### config.mk
export PLATFORM = ihp-sg13g2
export DESIGN_NAME = instruction_fetch_unit
export DESIGN_NICKNAME = d
export VERILOG_FILES = /design/src/rtl/instruction_fetch_unit.sv
export SDC_FILE = /design/constraint.sdc
export NUM_CORES = 1
export LEC_CHECK = 0
export BUFFER_PORTS_ARGS = -buffer_cell sg13g2_buf_2
export CORE_UTILIZATION = 54
export DETAILED_ROUTE_END_ITERATION = 8
export PLACE_DENSITY = 0.94
export SETUP_SLACK_MARGIN = 0.15
export SYNTH_ARGS = -nofsm -noshare
export SYNTH_HDL_FRONTEND = slang
export SYNTH_SLANG_ARGS = --single-unit
### constraint.sdc
create_clock -name clk -period 2.6 [get_ports clk]
set_input_delay 0.26 -clock clk [delete_from_list [all_inputs] [get_ports clk]]
set_output_delay 0.26 -clock clk [all_outputs]
set_load 0.1 [all_outputs]
### src/rtl/instruction_fetch_unit.sv
// Fetches 16-bit instructions over a req/ack port, latches IR, decodes opcode IR[3:0] and owns the PC.
// Latency: mem_ack in cycle N -> valid in N+1; at least 2 cycles per instruction.
// Backpressure: stall holds ISSUE with stable outputs and PC; HALTED is left only through reset.
module instruction_fetch_unit #(
    parameter logic [15:0] RESET_PC = 16'h0000
) (
    input  logic        clk,
    input  logic        rst,
    output logic        mem_req,
    output logic [15:0] mem_addr,
    input  logic        mem_ack,
    input  logic [15:0] mem_data,
    input  logic        stall,
    input  logic        jmp_taken,
    input  logic [15:0] jmp_target,
    output logic [15:0] pc,
    output logic [3:0]  i4_7,
    output logic [3:0]  i8_11,
    output logic [3:0]  i12_15,
    output logic        ri,
    output logic        st,
    output logic        jmp,
    output logic        fn,
    output logic        valid,
    output logic        illegal,
    output logic        halted
);

    typedef enum logic [1:0] {
        S_IDLE   = 2'd0,
        S_FETCH  = 2'd1,
        S_ISSUE  = 2'd2,
        S_HALTED = 2'd3
    } state_t;

    localparam logic [3:0] OP_ST   = 4'hC;
    localparam logic [3:0] OP_JMP  = 4'hD;
    localparam logic [3:0] OP_HALT = 4'hE;
    localparam logic [3:0] OP_ILL  = 4'hF;

    state_t      state, state_nxt;
    logic [15:0] ir;
    logic [15:0] pc_nxt;
    logic [3:0]  op;
    logic        dec_ri, dec_st, dec_jmp, dec_fn, dec_ill;

    assign op = ir[3:0];

    always_ff @(posedge clk or negedge rst) begin
        if (!rst) begin
            state <= S_IDLE;
            pc    <= RESET_PC;
            ir    <= 16'h0000;
        end else begin
            state <= state_nxt;
            pc    <= pc_nxt;
            if (state == S_FETCH && mem_ack) begin
                ir <= mem_data;
            end
        end
    end

    always_comb begin
        state_nxt = state;
        pc_nxt    = pc;
        case (state)
            S_IDLE: state_nxt = S_FETCH;
            S_FETCH: begin
                if (mem_ack) begin
                    pc_nxt    = pc + 16'd1;
                    state_nxt = S_ISSUE;
                end
            end
            S_ISSUE: begin
                // A pending redirect waits with the stall and lands on the consume cycle.
                if (!stall) begin
                    state_nxt = (op == OP_HALT) ? S_HALTED : S_FETCH;
                    if (op == OP_JMP && jmp_taken) begin
                        pc_nxt = jmp_target;
                    end
                end
            end
            default: state_nxt = S_HALTED;
        endcase
    end

    always_comb begin
        dec_ri  = 1'b0;
        dec_st  = 1'b0;
        dec_jmp = 1'b0;
        dec_fn  = 1'b0;
        dec_ill = 1'b0;
        case (op)
            4'h1, 4'h2, 4'h3, 4'h4, 4'h5,
            4'h6, 4'h7, 4'h8, 4'h9: dec_fn = 1'b1;
            4'hA, 4'hB: begin
                dec_fn = 1'b1;
                dec_ri = 1'b1;
            end
            OP_ST:  dec_st  = 1'b1;
            OP_JMP: dec_jmp = 1'b1;
            OP_ILL: dec_ill = 1'b1;
            default: ;
        endcase
    end

    assign valid    = (state == S_ISSUE);
    assign halted   = (state == S_HALTED);
    assign mem_req  = (state == S_FETCH);
    assign mem_addr = pc;

    // Downstream writes on fn every cycle, so all controls are forced low outside ISSUE.
    assign ri      = valid & dec_ri;
    assign st      = valid & dec_st;
    assign jmp     = valid & dec_jmp;
    assign fn      = valid & dec_fn;
    assign illegal = valid & dec_ill;

    assign i4_7   = ir[7:4];
    assign i8_11  = ir[11:8];
    assign i12_15 = ir[15:12];

endmodule

# Yosys cells after proc, flatten, opt, wreduce, memory -nomap -nowiden
# Index checks and enable logic that the tools add are counted.
# Widths: inputs -> output; s select.
[word_totals]
regBits = 34
input_bits = 37
output_inout_bits = 52
word_cells = 51
[op_classes]
add_sub_neg = 1
eq_ne = 21
muxes = 13
bitwise = 5
n_reduce_logical = 8
[op_table]
columns = ["operator", "n"]
rows = [
  ["$mux 16", 3],
  ["$eq 4x4->1 const B", 8],
  ["$pmux 16 s2", 1],
  ["$add 16x1->16 const B", 1],
  ["$eq 4x3->1 const B", 4],
  ["$reduce_or 11->1", 1],
  ["$eq 4x2->1 const B", 2],
  ["$mux 2", 3],
  ["$pmux 2 s3", 1],
  ["$and 1x1->1", 5],
  ["$mux 1", 5],
  ["$eq 2x2->1 const B", 2],
  ["$eq 4x1->1 const B", 1],
  ["$ne 2x1->1 const B", 2],
  ["$reduce_and 4->1", 1],
  ["$eq 2x1->1 const B", 1],
  ["$logic_and 1x1->1", 2],
  ["$logic_not 2->1", 1],
  ["$ne 2x2->1 const B", 1],
  ["$reduce_and 2->1", 1],
  ["$reduce_bool 2->1", 1],
  ["$reduce_or 2->1", 1],
]

# Logic depth before layout (Yosys ltp)
# Gate-level depths: netlist (run 1).
[depth]
word_depth = 5
mapped_depth = 8
mapped_depth_nobuf = 5

# Worst setup path after synthesis (run 1)
# Ideal clock, no wire load.
[synth_timing]
path_kind = "reg-to-output"
startpoint = "reg state[0]"
endpoint = "out st"
arrival_ps = 1885
t_required_ps = 2340
slack_ps = 455
path_stages_with_launch = 6
path_buffers = 1
cell_sequence = "dfrbpq_1 nand2b_2 inv_2 buf_1 nand2_1 nor3_1"
[synth_between]
elab_chain_len = 2
[synth_lines]
columns = ["element", "line", "rtl"]
rows = [
  ["from (decl)", "41", "state_t state, state_nxt;"],
  ["from (signal assigned)", "55", "state <= state_nxt;"],
  ["$eq 2x2->1", "107", "assign valid = (state == S_ISSUE);"],
  ["named net valid", "24", "output logic valid,"],
  ["$and 1x1->1", "114", "assign st = valid & dec_st;"],
  ["to (decl)", "21", "output logic st,"],
]
# The timed path passes the listed nets, and every way through them passes these cells.

# Final worst setup path (run 1)
[layout_timing]
startpoint = "reg state[0]"
endpoint = "out illegal"
[layout_between]
elab_chain_len = 2
[layout_lines]
columns = ["element", "line", "rtl"]
rows = [
  ["$eq 2x2->1", "107", ""],
  ["$and 1x1->1", "117", "assign illegal = valid & dec_ill;"],
  ["to (decl)", "25", "output logic illegal,"],
]
# Every way passes these cells.

==> insert_results.sql, run 1 <==
INSERT INTO impl_metrics (metric_group, metric, value, unit) VALUES
('run_status', 'run_status', 'finished, final reports clean', ''),
('logic_synthesis', 'synth_top_area_share', '46.6', '%'),
('route', 'drt_first_pass_iters', '4', ''),
('logic_synthesis', 'synth.ff_latch_count', '34', ''),
('floorplan', 'initial_core_util', '55.5', '%'),
('timing', 'final-hold-violation-count', '0', ''),
('timing', 'finClkSkew', '0.00735', 'ns'),
('route', 'routed_via_density', '6.21', ''),
('pwr', 'pwr_density_cell', '224', 'mW/mm^2'),
('timing', 'fin_hold_ws', '0.188', 'ns'),
('timing', 'slew_viol_final', '0', ''),
('timing', 'tightest_slew', '0.337', 'ns'),
('global_route', 'grt.total_usage', '8.47', '%'),
('worst_setup_path', 'end_kind', 'primary output', ''),
('worst_setup_path', 'max_stage_delay', '0.23', 'ns'),
('timing', 'rsz_0062_raised_after_global_routing', 'no', ''),
('worst_setup_path', 'timing.setup.critical_path_class', 'flop to primary output', ''),
('clock_network', 'worst_skew_pair.late_latency', '0.22', 'ns'),
('worst_setup_path', 'slowest_stage', 'sg13g2_dfrbpq_1', ''),
('global_route', 'grt.metal4_usage', '0', '%'),
('logic_synthesis', 'post_synthesis_instance_area', '0.00358', 'sq mm'),
('route', 'post_drt_wl_per_cell', '27.3', 'microns'),
('place', 'placed_cells', '292', ''),
('cells_and_area', 'layout.core_utilization', '67.5', '%'),
('worst_setup_path', 'timing.critical_path.required', '2.34', 'ns'),
('cells_and_area', 'syn2layout_area_growth', '21.5', '%'),
('logic_synthesis', 'syn-num-nets', '262', ''),
('floorplan', 'die_w', '116', 'microns'),
('route', 'route.antenna.remaining_nets', '0', ''),
('timing', 'timing.slew.headroom', '86.5', '%'),
('pwr', 'power.ir.vdd_worst', '1.41', 'mV'),
('cells_and_area', 'final_layout_size_suffix_gt1_share', '32.9', '%'),
('global_route', 'groute.layer.metal2.usage', '23.8', '%'),
('global_route', 'first_pass_grt_wire_length', '12.8', 'mm'),
('timing', 'fmax', '0.645', 'GHz'),
('logic_synthesis', 'yosys.area.top_type', 'sg13g2_dfrbpq_1', ''),
('logic_synthesis', 'postSynthAreaPerCell', '15.9', 'sq um'),
('cells_and_area', 'insertedDiodeCount', '0', ''),
('worst_hold_path', 'timing.hold.worst.class', 'input port to flop', ''),
('floorplan', 'num_rows', '21', ''),
('cells_and_area', 'fillerInstances', '327', ''),
('global_route', 'maximum_number_of_pins_on_one_net_before_global_route_repair', '9', ''),
('worst_setup_path', 'cp_data_arrival_time', '1.29', 'ns'),
('timing', 'final_min_period_over_clock_period', '59.6', '%'),
('floorplan', 'ios', '89', ''),
('pwr', 'power.leakage', '0.157', 'uW'),
('global_route', 'number_of_global_route_vias_before_repair', '1843', ''),
('clock_network', 'post_cts_hold_buffer_count', '0', ''),
('timing', 'setup_violations', '0', ''),
('logic_synthesis', 'ys_types', '28', ''),
('worst_setup_path', 'timing.critical_path.buf_inv', '3', ''),
('clock_network', 'cts_repair_resize_count', '0', ''),
('logic_synthesis', 'netlist_top_cells_area', 'sg13g2_dfrbpq_1 47%, sg13g2_mux2_1 7.6%, sg13g2_buf_1 6.7%, sg13g2_o21ai_1 5.1%, sg13g2_nor3_1 3.6%', ''),
('worst_setup_path', 'path_delay_family', 'buffers and inverters', ''),
('worst_setup_path', 'worstPathCellList', 'nand2b_2 -> inv_2 -> buf_1 -> nand3_1 -> nor2_1 -> buf_2', ''),
('place', 'routabilityCongestion', '0.515', ''),
('logic_synthesis', 'synth_seq_area_share', '46.6', '%'),
('floorplan', 'floorplan.core_area', '0.00644', 'sq mm'),
('clock_network', 'clk_transition_reported_paths', '0.04', 'ns'),
('route', 'route.vias.total', '1905', ''),
('floorplan', 'nWellTaps', '0', ''),
('clock_network', 'tritoncts_num_sinks', '34', ''),
('route', 'drc_errors', '0', ''),
('place', 'port_buffers', '88', ''),
('clock_network', 'cts_root_buf', 'sg13g2_buf_4', ''),
('clock_network', 'post-cts-setup-buffer-count', '0', ''),
('logic_synthesis', 'ys_warn_count', '1', ''),
('cells_and_area', 'design.final.nets', '340', ''),
('global_route', 'global_route.overflow_total', '0', ''),
('cells_and_area', 'final-instance-count-excl-fill', '307', ''),
('clock_network', 'cts_buffer_depth', '2', '');
## state kept, by name (all words and copies together), names as in the netlist
signal	cells
ir	16
mem_addr	16
state	2
## metal layers
metal / vias to the layer above / routed length, microns
Metal1: 976 / -
Metal2: 865 / 4640
Metal3: 64 / 3410
Metal4: 0 / 331
Metal5: - / 0
## cell type report
cell class | count | area, sq um | area share, %
multi-input combinational | 140 | 1520 | 35.0
clock buffer | 9 | 131 | 3.01
timing repair buffer | 106 | 929 | 21.4
inverter | 12 | 67.1 | 1.54
sequential | 34 | 1670 | 38.3
clock inverter | 6 | 32.7 | 0.752
## stage by stage
stage / cell area, sq um / power (uW) / setup slack (ns)
final: 4350 / 974 / 1.05
after global routing: 4350 / 1000 / 0.938
after CTS: 4350 / 978 / 1.04
after detailed placement: 4180 / 717 / 1.17
after global placement: 4180 / 716 / 1.24
after floorplan: 3580 / 691 / 0.455
## cells by family after synthesis
logic type             count (synthesis)  synth area share [%]
and+or+nand+nor                       87                  23.7
buffers and inverters                 51                  10.9
muxes                                 15                  7.61
AOI/OAI and AO/OA                     38                  11.2
DFF                                   34                  46.6
## final timing paths
kind                                 startpoint                  endpoint  slack (ns)  cells past startpoint
max reg2reg                state[0]$_DFFE_PN0P_   mem_addr[4]$_DFFE_PN0P_        1.10                      7
min in group asynchronous                   rst        ir[11]$_DFFE_PN0P_        0.26                      1
max in group asynchronous                   rst  mem_addr[11]$_DFFE_PN0P_        1.78                      3
max                        state[0]$_DFFE_PN0P_                   illegal        1.05                      6
min reg2reg                  ir[14]$_DFFE_PN0P_        ir[14]$_DFFE_PN0P_        0.32                      1
min                                       stall      state[0]$_DFFE_PN0P_        0.19                      2
## power breakdown
part           internal, uW  switching, uW
logic                  15.6           12.8
clock network           134            131
registers               681              0
total                   830            144
## cells in the final DEF (no fill, tap or decap), drive strengths merged
| cell type | netlist | final |
|---|---|---|
| and3 | 5 | 5 |
| a221oi | 6 | 6 |
| nor4 | 9 | 9 |
| a21o | 2 | 2 |
| nor3 | 15 | 15 |
| a22oi | 9 | 9 |
| dfrbpq | 34 | 34 |
| nand2b | 6 | 6 |
| nand3 | 9 | 9 |
| and2 | 2 | 2 |
| o21ai | 20 | 20 |
| buf | 39 | 115 |
| nor2 | 13 | 13 |
| mux2 | 15 | 15 |
| or3 | 1 | 1 |
| and4 | 4 | 4 |
| inv | 12 | 18 |
| nor2b | 3 | 3 |
| nand2 | 10 | 10 |
| nand4 | 7 | 7 |
| nand3b | 3 | 3 |
| a21oi | 1 | 1 |
Note: power is estimated with default switching activity, not from simulation.
==> run 2: changes to the inputs <==
Settings changed: CORE_UTILIZATION 54 to 50, PLACE_DENSITY 0.94 to 0.88.
Clock period 2.6 ns to 1.5 ns, I/O delays scaled along.
==> insert_results.sql, run 2 (synthesized netlist as in run 1, its figures left out) <==
INSERT INTO impl_metrics (metric_group, metric, value, unit) VALUES
('pwr', 'p_int', '1450', 'uW'),
('floorplan', 'initial_core_util', '51.2', '%'),
('pwr', 'pwr_density_cell', '382', 'mW/mm^2'),
('clock_network', 'post_cts_hold_buffer_count', '0', ''),
('global_route', 'grt.total_usage', '8.35', '%'),
('worst_setup_path', 'worstPathCellList', 'nand2b_2 -> inv_2 -> buf_2 -> nand3_1 -> nor2_2 -> buf_8', ''),
('pwr', 'power.ir.vdd_worst', '6.95', 'mV'),
('timing', 'timing.slew.headroom', '87.1', '%'),
('worst_setup_path', 'worst-path-max-fanout', '7', ''),
('timing', 'tightest_slew', '0.323', 'ns'),
('timing', 'fmax', '0.786', 'GHz'),
('route', 'drt_first_pass_iters', '4', ''),
('route', 'routed_via_density', '6.12', ''),
('route', 'finalWirelength', '8.55', 'mm'),
('cells_and_area', 'syn2layout_area_growth', '24.6', '%'),
('place', 'place_area', '0.00425', 'sq mm'),
('worst_setup_path', 'path_delay_family', 'simple AND/OR/NAND/NOR gates', ''),
('timing', 'setup_total_negative_slack', '0', 'ns'),
('worst_setup_path', 'timing.critical_path.buf_inv', '3', ''),
('clock_network', 'cts-htree-levels', '3', ''),
('floorplan', 'floorplan.core_area', '0.00699', 'sq mm'),
('cells_and_area', 'most_frequent_cells_in_the_layout', '88 x sg13g2_buf_2, 29 x sg13g2_dfrbpq_1, 20 x sg13g2_o21ai_1, 20 x sg13g2_buf_1, 17 x sg13g2_inv_1', ''),
('floorplan', 'ios', '89', ''),
('clock_network', 'number_of_cts_inserted_buffers', '9', ''),
('worst_setup_path', 'end_kind', 'primary output', ''),
('timing', 'final_critical_path_setup_slack', '0.227', 'ns'),
('cells_and_area', 'design.final.nets', '344', ''),
('cells_and_area', 'final_layout_size_suffix_gt1_share', '35.9', '%'),
('clock_network', 'tritoncts_num_sinks', '34', ''),
('global_route', 'maximum_number_of_pins_on_one_net_before_global_route_repair', '9', ''),
('worst_setup_path', 'slowest_stage', 'sg13g2_dfrbpq_2', ''),
('clock_network', 'clk_transition_reported_paths', '0.04', 'ns'),
('place', 'routabilityCongestion', '0.556', ''),
('floorplan', 'nWellTaps', '0', ''),
('route', 'route.vias.total', '1909', ''),
('place', 'pre_cts_ws', '0.250', 'ns'),
('worst_setup_path', 'max_stage_delay', '0.21', 'ns'),
('timing', 'finClkSkew', '0.00699', 'ns'),
('pwr', 'power.share.sequential', '69.4', '%'),
('cells_and_area', 'most_common_cell_after_layout_fill_and_taps_aside', 'sg13g2_buf_2', ''),
('worst_setup_path', 'worst_setup_path_start_kind', 'flop', ''),
('global_route', 'antenna_found_initial', '0', ''),
('clock_network', 'cts_buffer_depth', '2', ''),
('floorplan', 'dieArea', '0.0143', 'sq mm'),
('clock_network', 'cts_root_buf', 'sg13g2_buf_4', ''),
('run', 'timing.max_cap.violations', '0', ''),
('route', 'drc_errors', '0', ''),
('worst_setup_path', 'timing.setup.critical_path_class', 'flop to primary output', ''),
('worst_setup_path', 'cp_data_arrival_time', '1.12', 'ns'),
('place', 'detailedPlacementHpwl', '6.70', 'mm'),
('cells_and_area', 'insertedDiodeCount', '0', ''),
('floorplan', 'die_w', '120', 'microns'),
('timing', 'finalCriticalPeriod', '1.27', 'ns'),
('worst_setup_path', 'timing.critical_path.required', '1.35', 'ns'),
('global_route', 'first_pass_grt_wire_length', '13.2', 'mm'),
('timing', 'final-hold-violation-count', '0', ''),
('floorplan', 'num_rows', '22', ''),
('pwr', 'clkPwrFrac', '27.7', '%'),
('timing', 'final_min_period_over_clock_period', '84.9', '%'),
('pwr', 'power.share.combinational', '2.9', '%'),
('route', 'detail_route.iter0.violations', '130', ''),
('pwr', 'p_sw_share', '14.9', '%'),
('global_route', 'global_route.overflow_total', '0', ''),
('pwr', 'p_switching', '254', 'uW'),
('run_status', 'run_status', 'finished, final reports clean', ''),
('global_route', 'number_of_global_route_vias_before_repair', '1972', ''),
('clock_network', 'cts_tree', 'built', ''),
('cells_and_area', 'layout.core_utilization', '63.8', '%'),
('timing', 'rsz_0062_raised_after_global_routing', 'no', ''),
('cells_and_area', 'post-route-cell-area', '0.00445', 'sq mm'),
('timing', 'slew_viol_final', '0', ''),
('route', 'route.antenna.remaining_nets', '0', ''),
('floorplan', 'dieHeight', '120', 'microns'),
('timing', 'setup_violations', '0', ''),
('pwr', 'power.leakage', '0.185', 'uW'),
('timing', 'drv_fanout', '0', ''),
('worst_hold_path', 'timing.hold.worst.class', 'input port to flop', ''),
('place', 'port_buffers', '88', ''),
('route', 'post_drt_wl_per_cell', '27.4', 'microns'),
('clock_network', 'worst_skew_pair.late_latency', '0.22', 'ns');
-- run 2: worst min-delay path, delay by kind of cell --
kind | cells | cell delay, ns
buffers and inverters | 1 | 0.06
AO/OA/AOI/OAI | 1 | 0.04
AND/OR/NAND/NOR | 1 | 0.03
-- run 2: power groups by stage --
| stage | clock, uW | combinational [uW] | sequential [uW] |
|---|---|---|---|
| floorplan | 0 | 2.67 | 1200 |
| global route | 517 | 53.5 | 1180 |
| global placement | 0 | 47.9 | 1190 |
| finish | 471 | 49.9 | 1180 |
| detailed placement | 0 | 49.0 | 1190 |
| CTS | 480 | 49.3 | 1180 |
-- run 2: worst paths after layout --
path / startpoint / endpoint / slack, ns / depth (start not counted)
worst max-delay path: state[0]$_DFFE_PN0P_ / illegal / 0.23 / 6
worst min-delay path: mem_data[1] / ir[1]$_DFFE_PN0P_ / 0.09 / 3
worst max register to register: mem_addr[1]$_DFFE_PN0P_ / mem_addr[12]$_DFFE_PN0P_ / 0.28 / 4
worst min register to register: ir[5]$_DFFE_PN0P_ / ir[5]$_DFFE_PN0P_ / 0.32 / 1
max in group asynchronous: rst / ir[11]$_DFFE_PN0P_ / 1.05 / 2
min in group asynchronous: rst / state[0]$_DFFE_PN0P_ / 0.17 / 1
-- run 2: what timing repair did --
item	in CTS	in global routing
setup buffers	0	0
pin swaps	0	1
setup endpoints to repair	2	8
gates cloned	0	0
resized for setup	4	2
-- run 2: layout make-up --
cell class,instances,area [sq um]
Fill cell,374,2530
Sequential cell,34,1670
Multi-Input combinational cell,140,1530
Timing Repair Buffer,110,1010
Clock buffer,10,138
Inverter,12,67.1
Clock inverter,6,32.7
-- run 2: routing by layer --
layer	GRT usage (%)	wire, microns	part of all wire, %	up-vias
Metal1	-	-	-	981
Metal2	21.3	4490	53	884
Metal3	13.1	3910	46	44
Metal4	0	149	1.7	0
Metal5	0	0	0	-
-- run 2: metrics by stage --
stage	std cells	power (uW)	hold slack, ns
3_5_place_dp	296	1240	0.310
5_1_grt	312	1750	0.0727
6_report	312	1700	0.0876
4_1_cts	312	1710	0.0778
2_1_floorplan	225	1200	0.225
3_3_place_gp	296	1240	0.308
==> run 3: changes to the inputs <==
Settings changed: CORE_UTILIZATION 50 to 45, PLACE_DENSITY 0.88 to 0.84.
Clock period 1.5 ns to 1.1 ns, I/O delays scaled along.
==> insert_results.sql, run 3 (synthesized netlist as in run 1, its figures left out) <==
INSERT INTO impl_metrics (metric_group, metric, value, unit) VALUES
('run_status', 'run_status', 'complete, but fails checks', ''),
('run_status', 'violations', 'setup timing', ''),
('worst_setup_path', 'slowest_stage', 'sg13g2_and4_2', ''),
('route', 'route.antenna.remaining_nets', '0', ''),
('worst_setup_path', 'worst-path-max-fanout', '4', ''),
('timing', 'final_min_period_over_clock_period', '103', '%'),
('pwr', 'pwr_density_cell', '418', 'mW/mm^2'),
('worst_setup_path', 'end_kind', 'flop', ''),
('place', 'port_buffers', '88', ''),
('floorplan', 'initial_core_util', '46.3', '%'),
('route', 'route.vias.total', '2191', ''),
('worst_setup_path', 'timing.setup.critical_path_class', 'flop to flop', ''),
('cells_and_area', 'design.final.nets', '390', ''),
('pwr', 'power.share.sequential', '69.3', '%'),
('floorplan', 'num_rows', '23', ''),
('timing', 'finClkSkew', '0.00594', 'ns'),
('global_route', 'maximum_number_of_pins_on_one_net_before_global_route_repair', '9', ''),
('global_route', 'first_pass_grt_wire_length', '15.0', 'mm'),
('clock_network', 'tritoncts_num_sinks', '34', ''),
('cells_and_area', 'most_frequent_cells_in_the_layout', '84 x sg13g2_buf_2, 36 x sg13g2_buf_1, 23 x sg13g2_buf_8, 20 x sg13g2_o21ai_1, 19 x sg13g2_buf_4', ''),
('worst_hold_path', 'timing.hold.worst.class', 'input port to flop', ''),
('timing', 'drv_fanout', '0', ''),
('floorplan', 'die_w', '124', 'microns'),
('pwr', 'power.leakage', '0.191', 'uW'),
('clock_network', 'number_of_cts_inserted_buffers', '9', ''),
('timing', 'setup_violations', '5', ''),
('global_route', 'number_of_global_route_vias_before_repair', '2116', ''),
('worst_setup_path', 'timing.critical_path.buf_inv', '4', ''),
('timing', 'final_critical_path_setup_slack', '-0.0309', 'ns'),
('pwr', 'p_sw_share', '15.0', '%'),
('pwr', 'p_int', '1980', 'uW'),
('worst_setup_path', 'crit_path_frequent_cell', 'sg13g2_buf_8', ''),
('clock_network', 'cts_root_buf', 'sg13g2_buf_4', ''),
('cells_and_area', 'final_layout_size_suffix_gt1_share', '52.0', '%'),
('timing', 'fmax', '0.884', 'GHz'),
('clock_network', 'clk_transition_reported_paths', '0.04', 'ns'),
('cells_and_area', 'insertedDiodeCount', '0', ''),
('global_route', 'grt.total_usage', '8.82', '%'),
('timing', 'setup_total_negative_slack', '-0.0916', 'ns'),
('route', 'routed_via_density', '6.12', ''),
('global_route', 'global_route.overflow_total', '0', ''),
('timing', 'timing.slew.headroom', '89.3', '%'),
('place', 'detailedPlacementHpwl', '7.16', 'mm'),
('clock_network', 'worst_skew_pair.late_latency', '0.23', 'ns'),
('pwr', 'power.share.combinational', '3.1', '%'),
('worst_setup_path', 'cp_data_arrival_time', '1.21', 'ns'),
('worst_setup_path', 'path_delay_family', 'simple AND/OR/NAND/NOR gates', ''),
('route', 'finalWirelength', '10.2', 'mm'),
('worst_setup_path', 'timing.critical_path.required', '1.18', 'ns'),
('route', 'post_drt_wl_per_cell', '28.6', 'microns'),
('floorplan', 'dieArea', '0.0154', 'sq mm'),
('pwr', 'power.ir.vdd_worst', '2.54', 'mV'),
('floorplan', 'ios', '89', ''),
('pwr', 'clkPwrFrac', '27.6', '%'),
('clock_network', 'cts-htree-levels', '3', ''),
('global_route', 'antenna_found_initial', '0', ''),
('route', 'drt_first_pass_iters', '4', ''),
('worst_setup_path', 'worst_setup_path_start_kind', 'flop', ''),
('route', 'detail_route.iter0.violations', '216', ''),
('timing', 'finalCriticalPeriod', '1.13', 'ns'),
('run', 'timing.max_cap.violations', '0', ''),
('cells_and_area', 'most_common_cell_after_layout_fill_and_taps_aside', 'sg13g2_buf_2', ''),
('floorplan', 'nWellTaps', '0', ''),
('route', 'drc_errors', '0', ''),
('cells_and_area', 'final-instance-count-excl-fill', '358', ''),
('timing', 'final-hold-violation-count', '0', ''),
('place', 'placed_cells', '308', ''),
('cells_and_area', 'fillerInstances', '336', ''),
('worst_setup_path', 'max_stage_delay', '0.23', 'ns'),
('place', 'routabilityCongestion', '0.524', ''),
('timing', 'tightest_slew', '0.269', 'ns'),
('floorplan', 'dieHeight', '124', 'microns'),
('clock_network', 'cts_tree', 'built', ''),
('pwr', 'p_switching', '350', 'uW'),
('pwr', 'total_power', '2330', 'uW'),
('timing', 'slew_viol_final', '0', ''),
('floorplan', 'floorplan.core_area', '0.00772', 'sq mm'),
('clock_network', 'cts_buffer_depth', '2', ''),
('timing', 'rsz_0062_raised_after_global_routing', 'yes', ''),
('cells_and_area', 'syn2layout_area_growth', '55.7', '%'),
('worst_setup_path', 'worstPathCellList', 'nand2b_2 -> inv_4 -> buf_1 -> and4_2 -> buf_8 -> buf_8 -> nor3_2 -> nor4_2', '');
-- run 3: power by group through the flow --
| stage | clock [uW] | combinational (uW) | sequential, uW |
|---|---|---|---|
| floorplan | 0 | 3.63 | 1630 |
| global placement | 0 | 67.3 | 1630 |
| detailed placement | 0 | 69.4 | 1630 |
| CTS | 647 | 70.9 | 1610 |
| global route | 711 | 77.5 | 1610 |
| finish | 643 | 71.3 | 1610 |
-- run 3: timing repair --
action | 4_1_cts | 5_1_grt
pin swaps | 31 | 13
setup buffers | 22 | 12
setup endpoints to repair | 32 | 49
resized for setup | 64 | 30
hold buffers | 0 | 0
-- run 3: path summary, 6_finish.rpt --
path	end	cells after the start	slack, ns	start
min in group asynchronous	mem_addr[8]$_DFFE_PN0P_	1	0.12	rst
hold / removal	ir[1]$_DFFE_PN0P_	3	0.04	mem_data[1]
setup / recovery	mem_addr[12]$_DFFE_PN0P_	8	-0.03	state[0]$_DFFE_PN0P_
setup reg to reg	mem_addr[12]$_DFFE_PN0P_	8	-0.03	state[0]$_DFFE_PN0P_
hold reg to reg	ir[13]$_DFFE_PN0P_	1	0.32	ir[13]$_DFFE_PN0P_
max in group asynchronous	ir[15]$_DFFE_PN0P_	3	0.55	rst
-- run 3: through the flow --
| stage | util [%] | area [sq um] | setup WS, ns | hold slack [ns] |
|---|---|---|---|---|
| 2_1_floorplan | - | 3730 | -0.104 | 0.185 |
| 3_3_place_gp | 58.5 | 4520 | 0.0341 | 0.273 |
| 3_5_place_dp | 58.6 | 4530 | -0.0120 | 0.277 |
| 4_1_cts | 68.6 | 5290 | -0.0371 | 0.0384 |
| 5_1_grt | 72.1 | 5570 | -0.0963 | 0.0201 |
| 6_report | 72.1 | 5570 | -0.0309 | 0.0379 |
-- run 3: cell type report --
cell class | instances | area [sq um] | area share (%)
Timing Repair Buffer | 156 | 1890 | 33.9
Multi-Input combinational cell | 140 | 1740 | 31.2
Sequential cell | 34 | 1690 | 30.4
Clock buffer | 10 | 138 | 2.48
Inverter | 12 | 78.0 | 1.40
Clock inverter | 6 | 32.7 | 0.587
-- run 3: metal layers --
metal / part of all wire, % / up-vias / track usage, % / wire length (microns)
Metal1: - / 1074 / - / -
Metal2: 53 / 986 / 24.5 / 5430
Metal3: 38 / 131 / 11.9 / 3940
Metal4: 8.6 / 0 / 0.640 / 878
Metal5: 0 / - / 0 / 0
-- run 3: tightest hold or removal path, delay by kind of cell --
kind / cells / cell delay, ns
and+or+nand+nor: 1 / 0.03
buffers and inverters: 1 / 0.06
AOI/OAI and AO/OA: 1 / 0.04
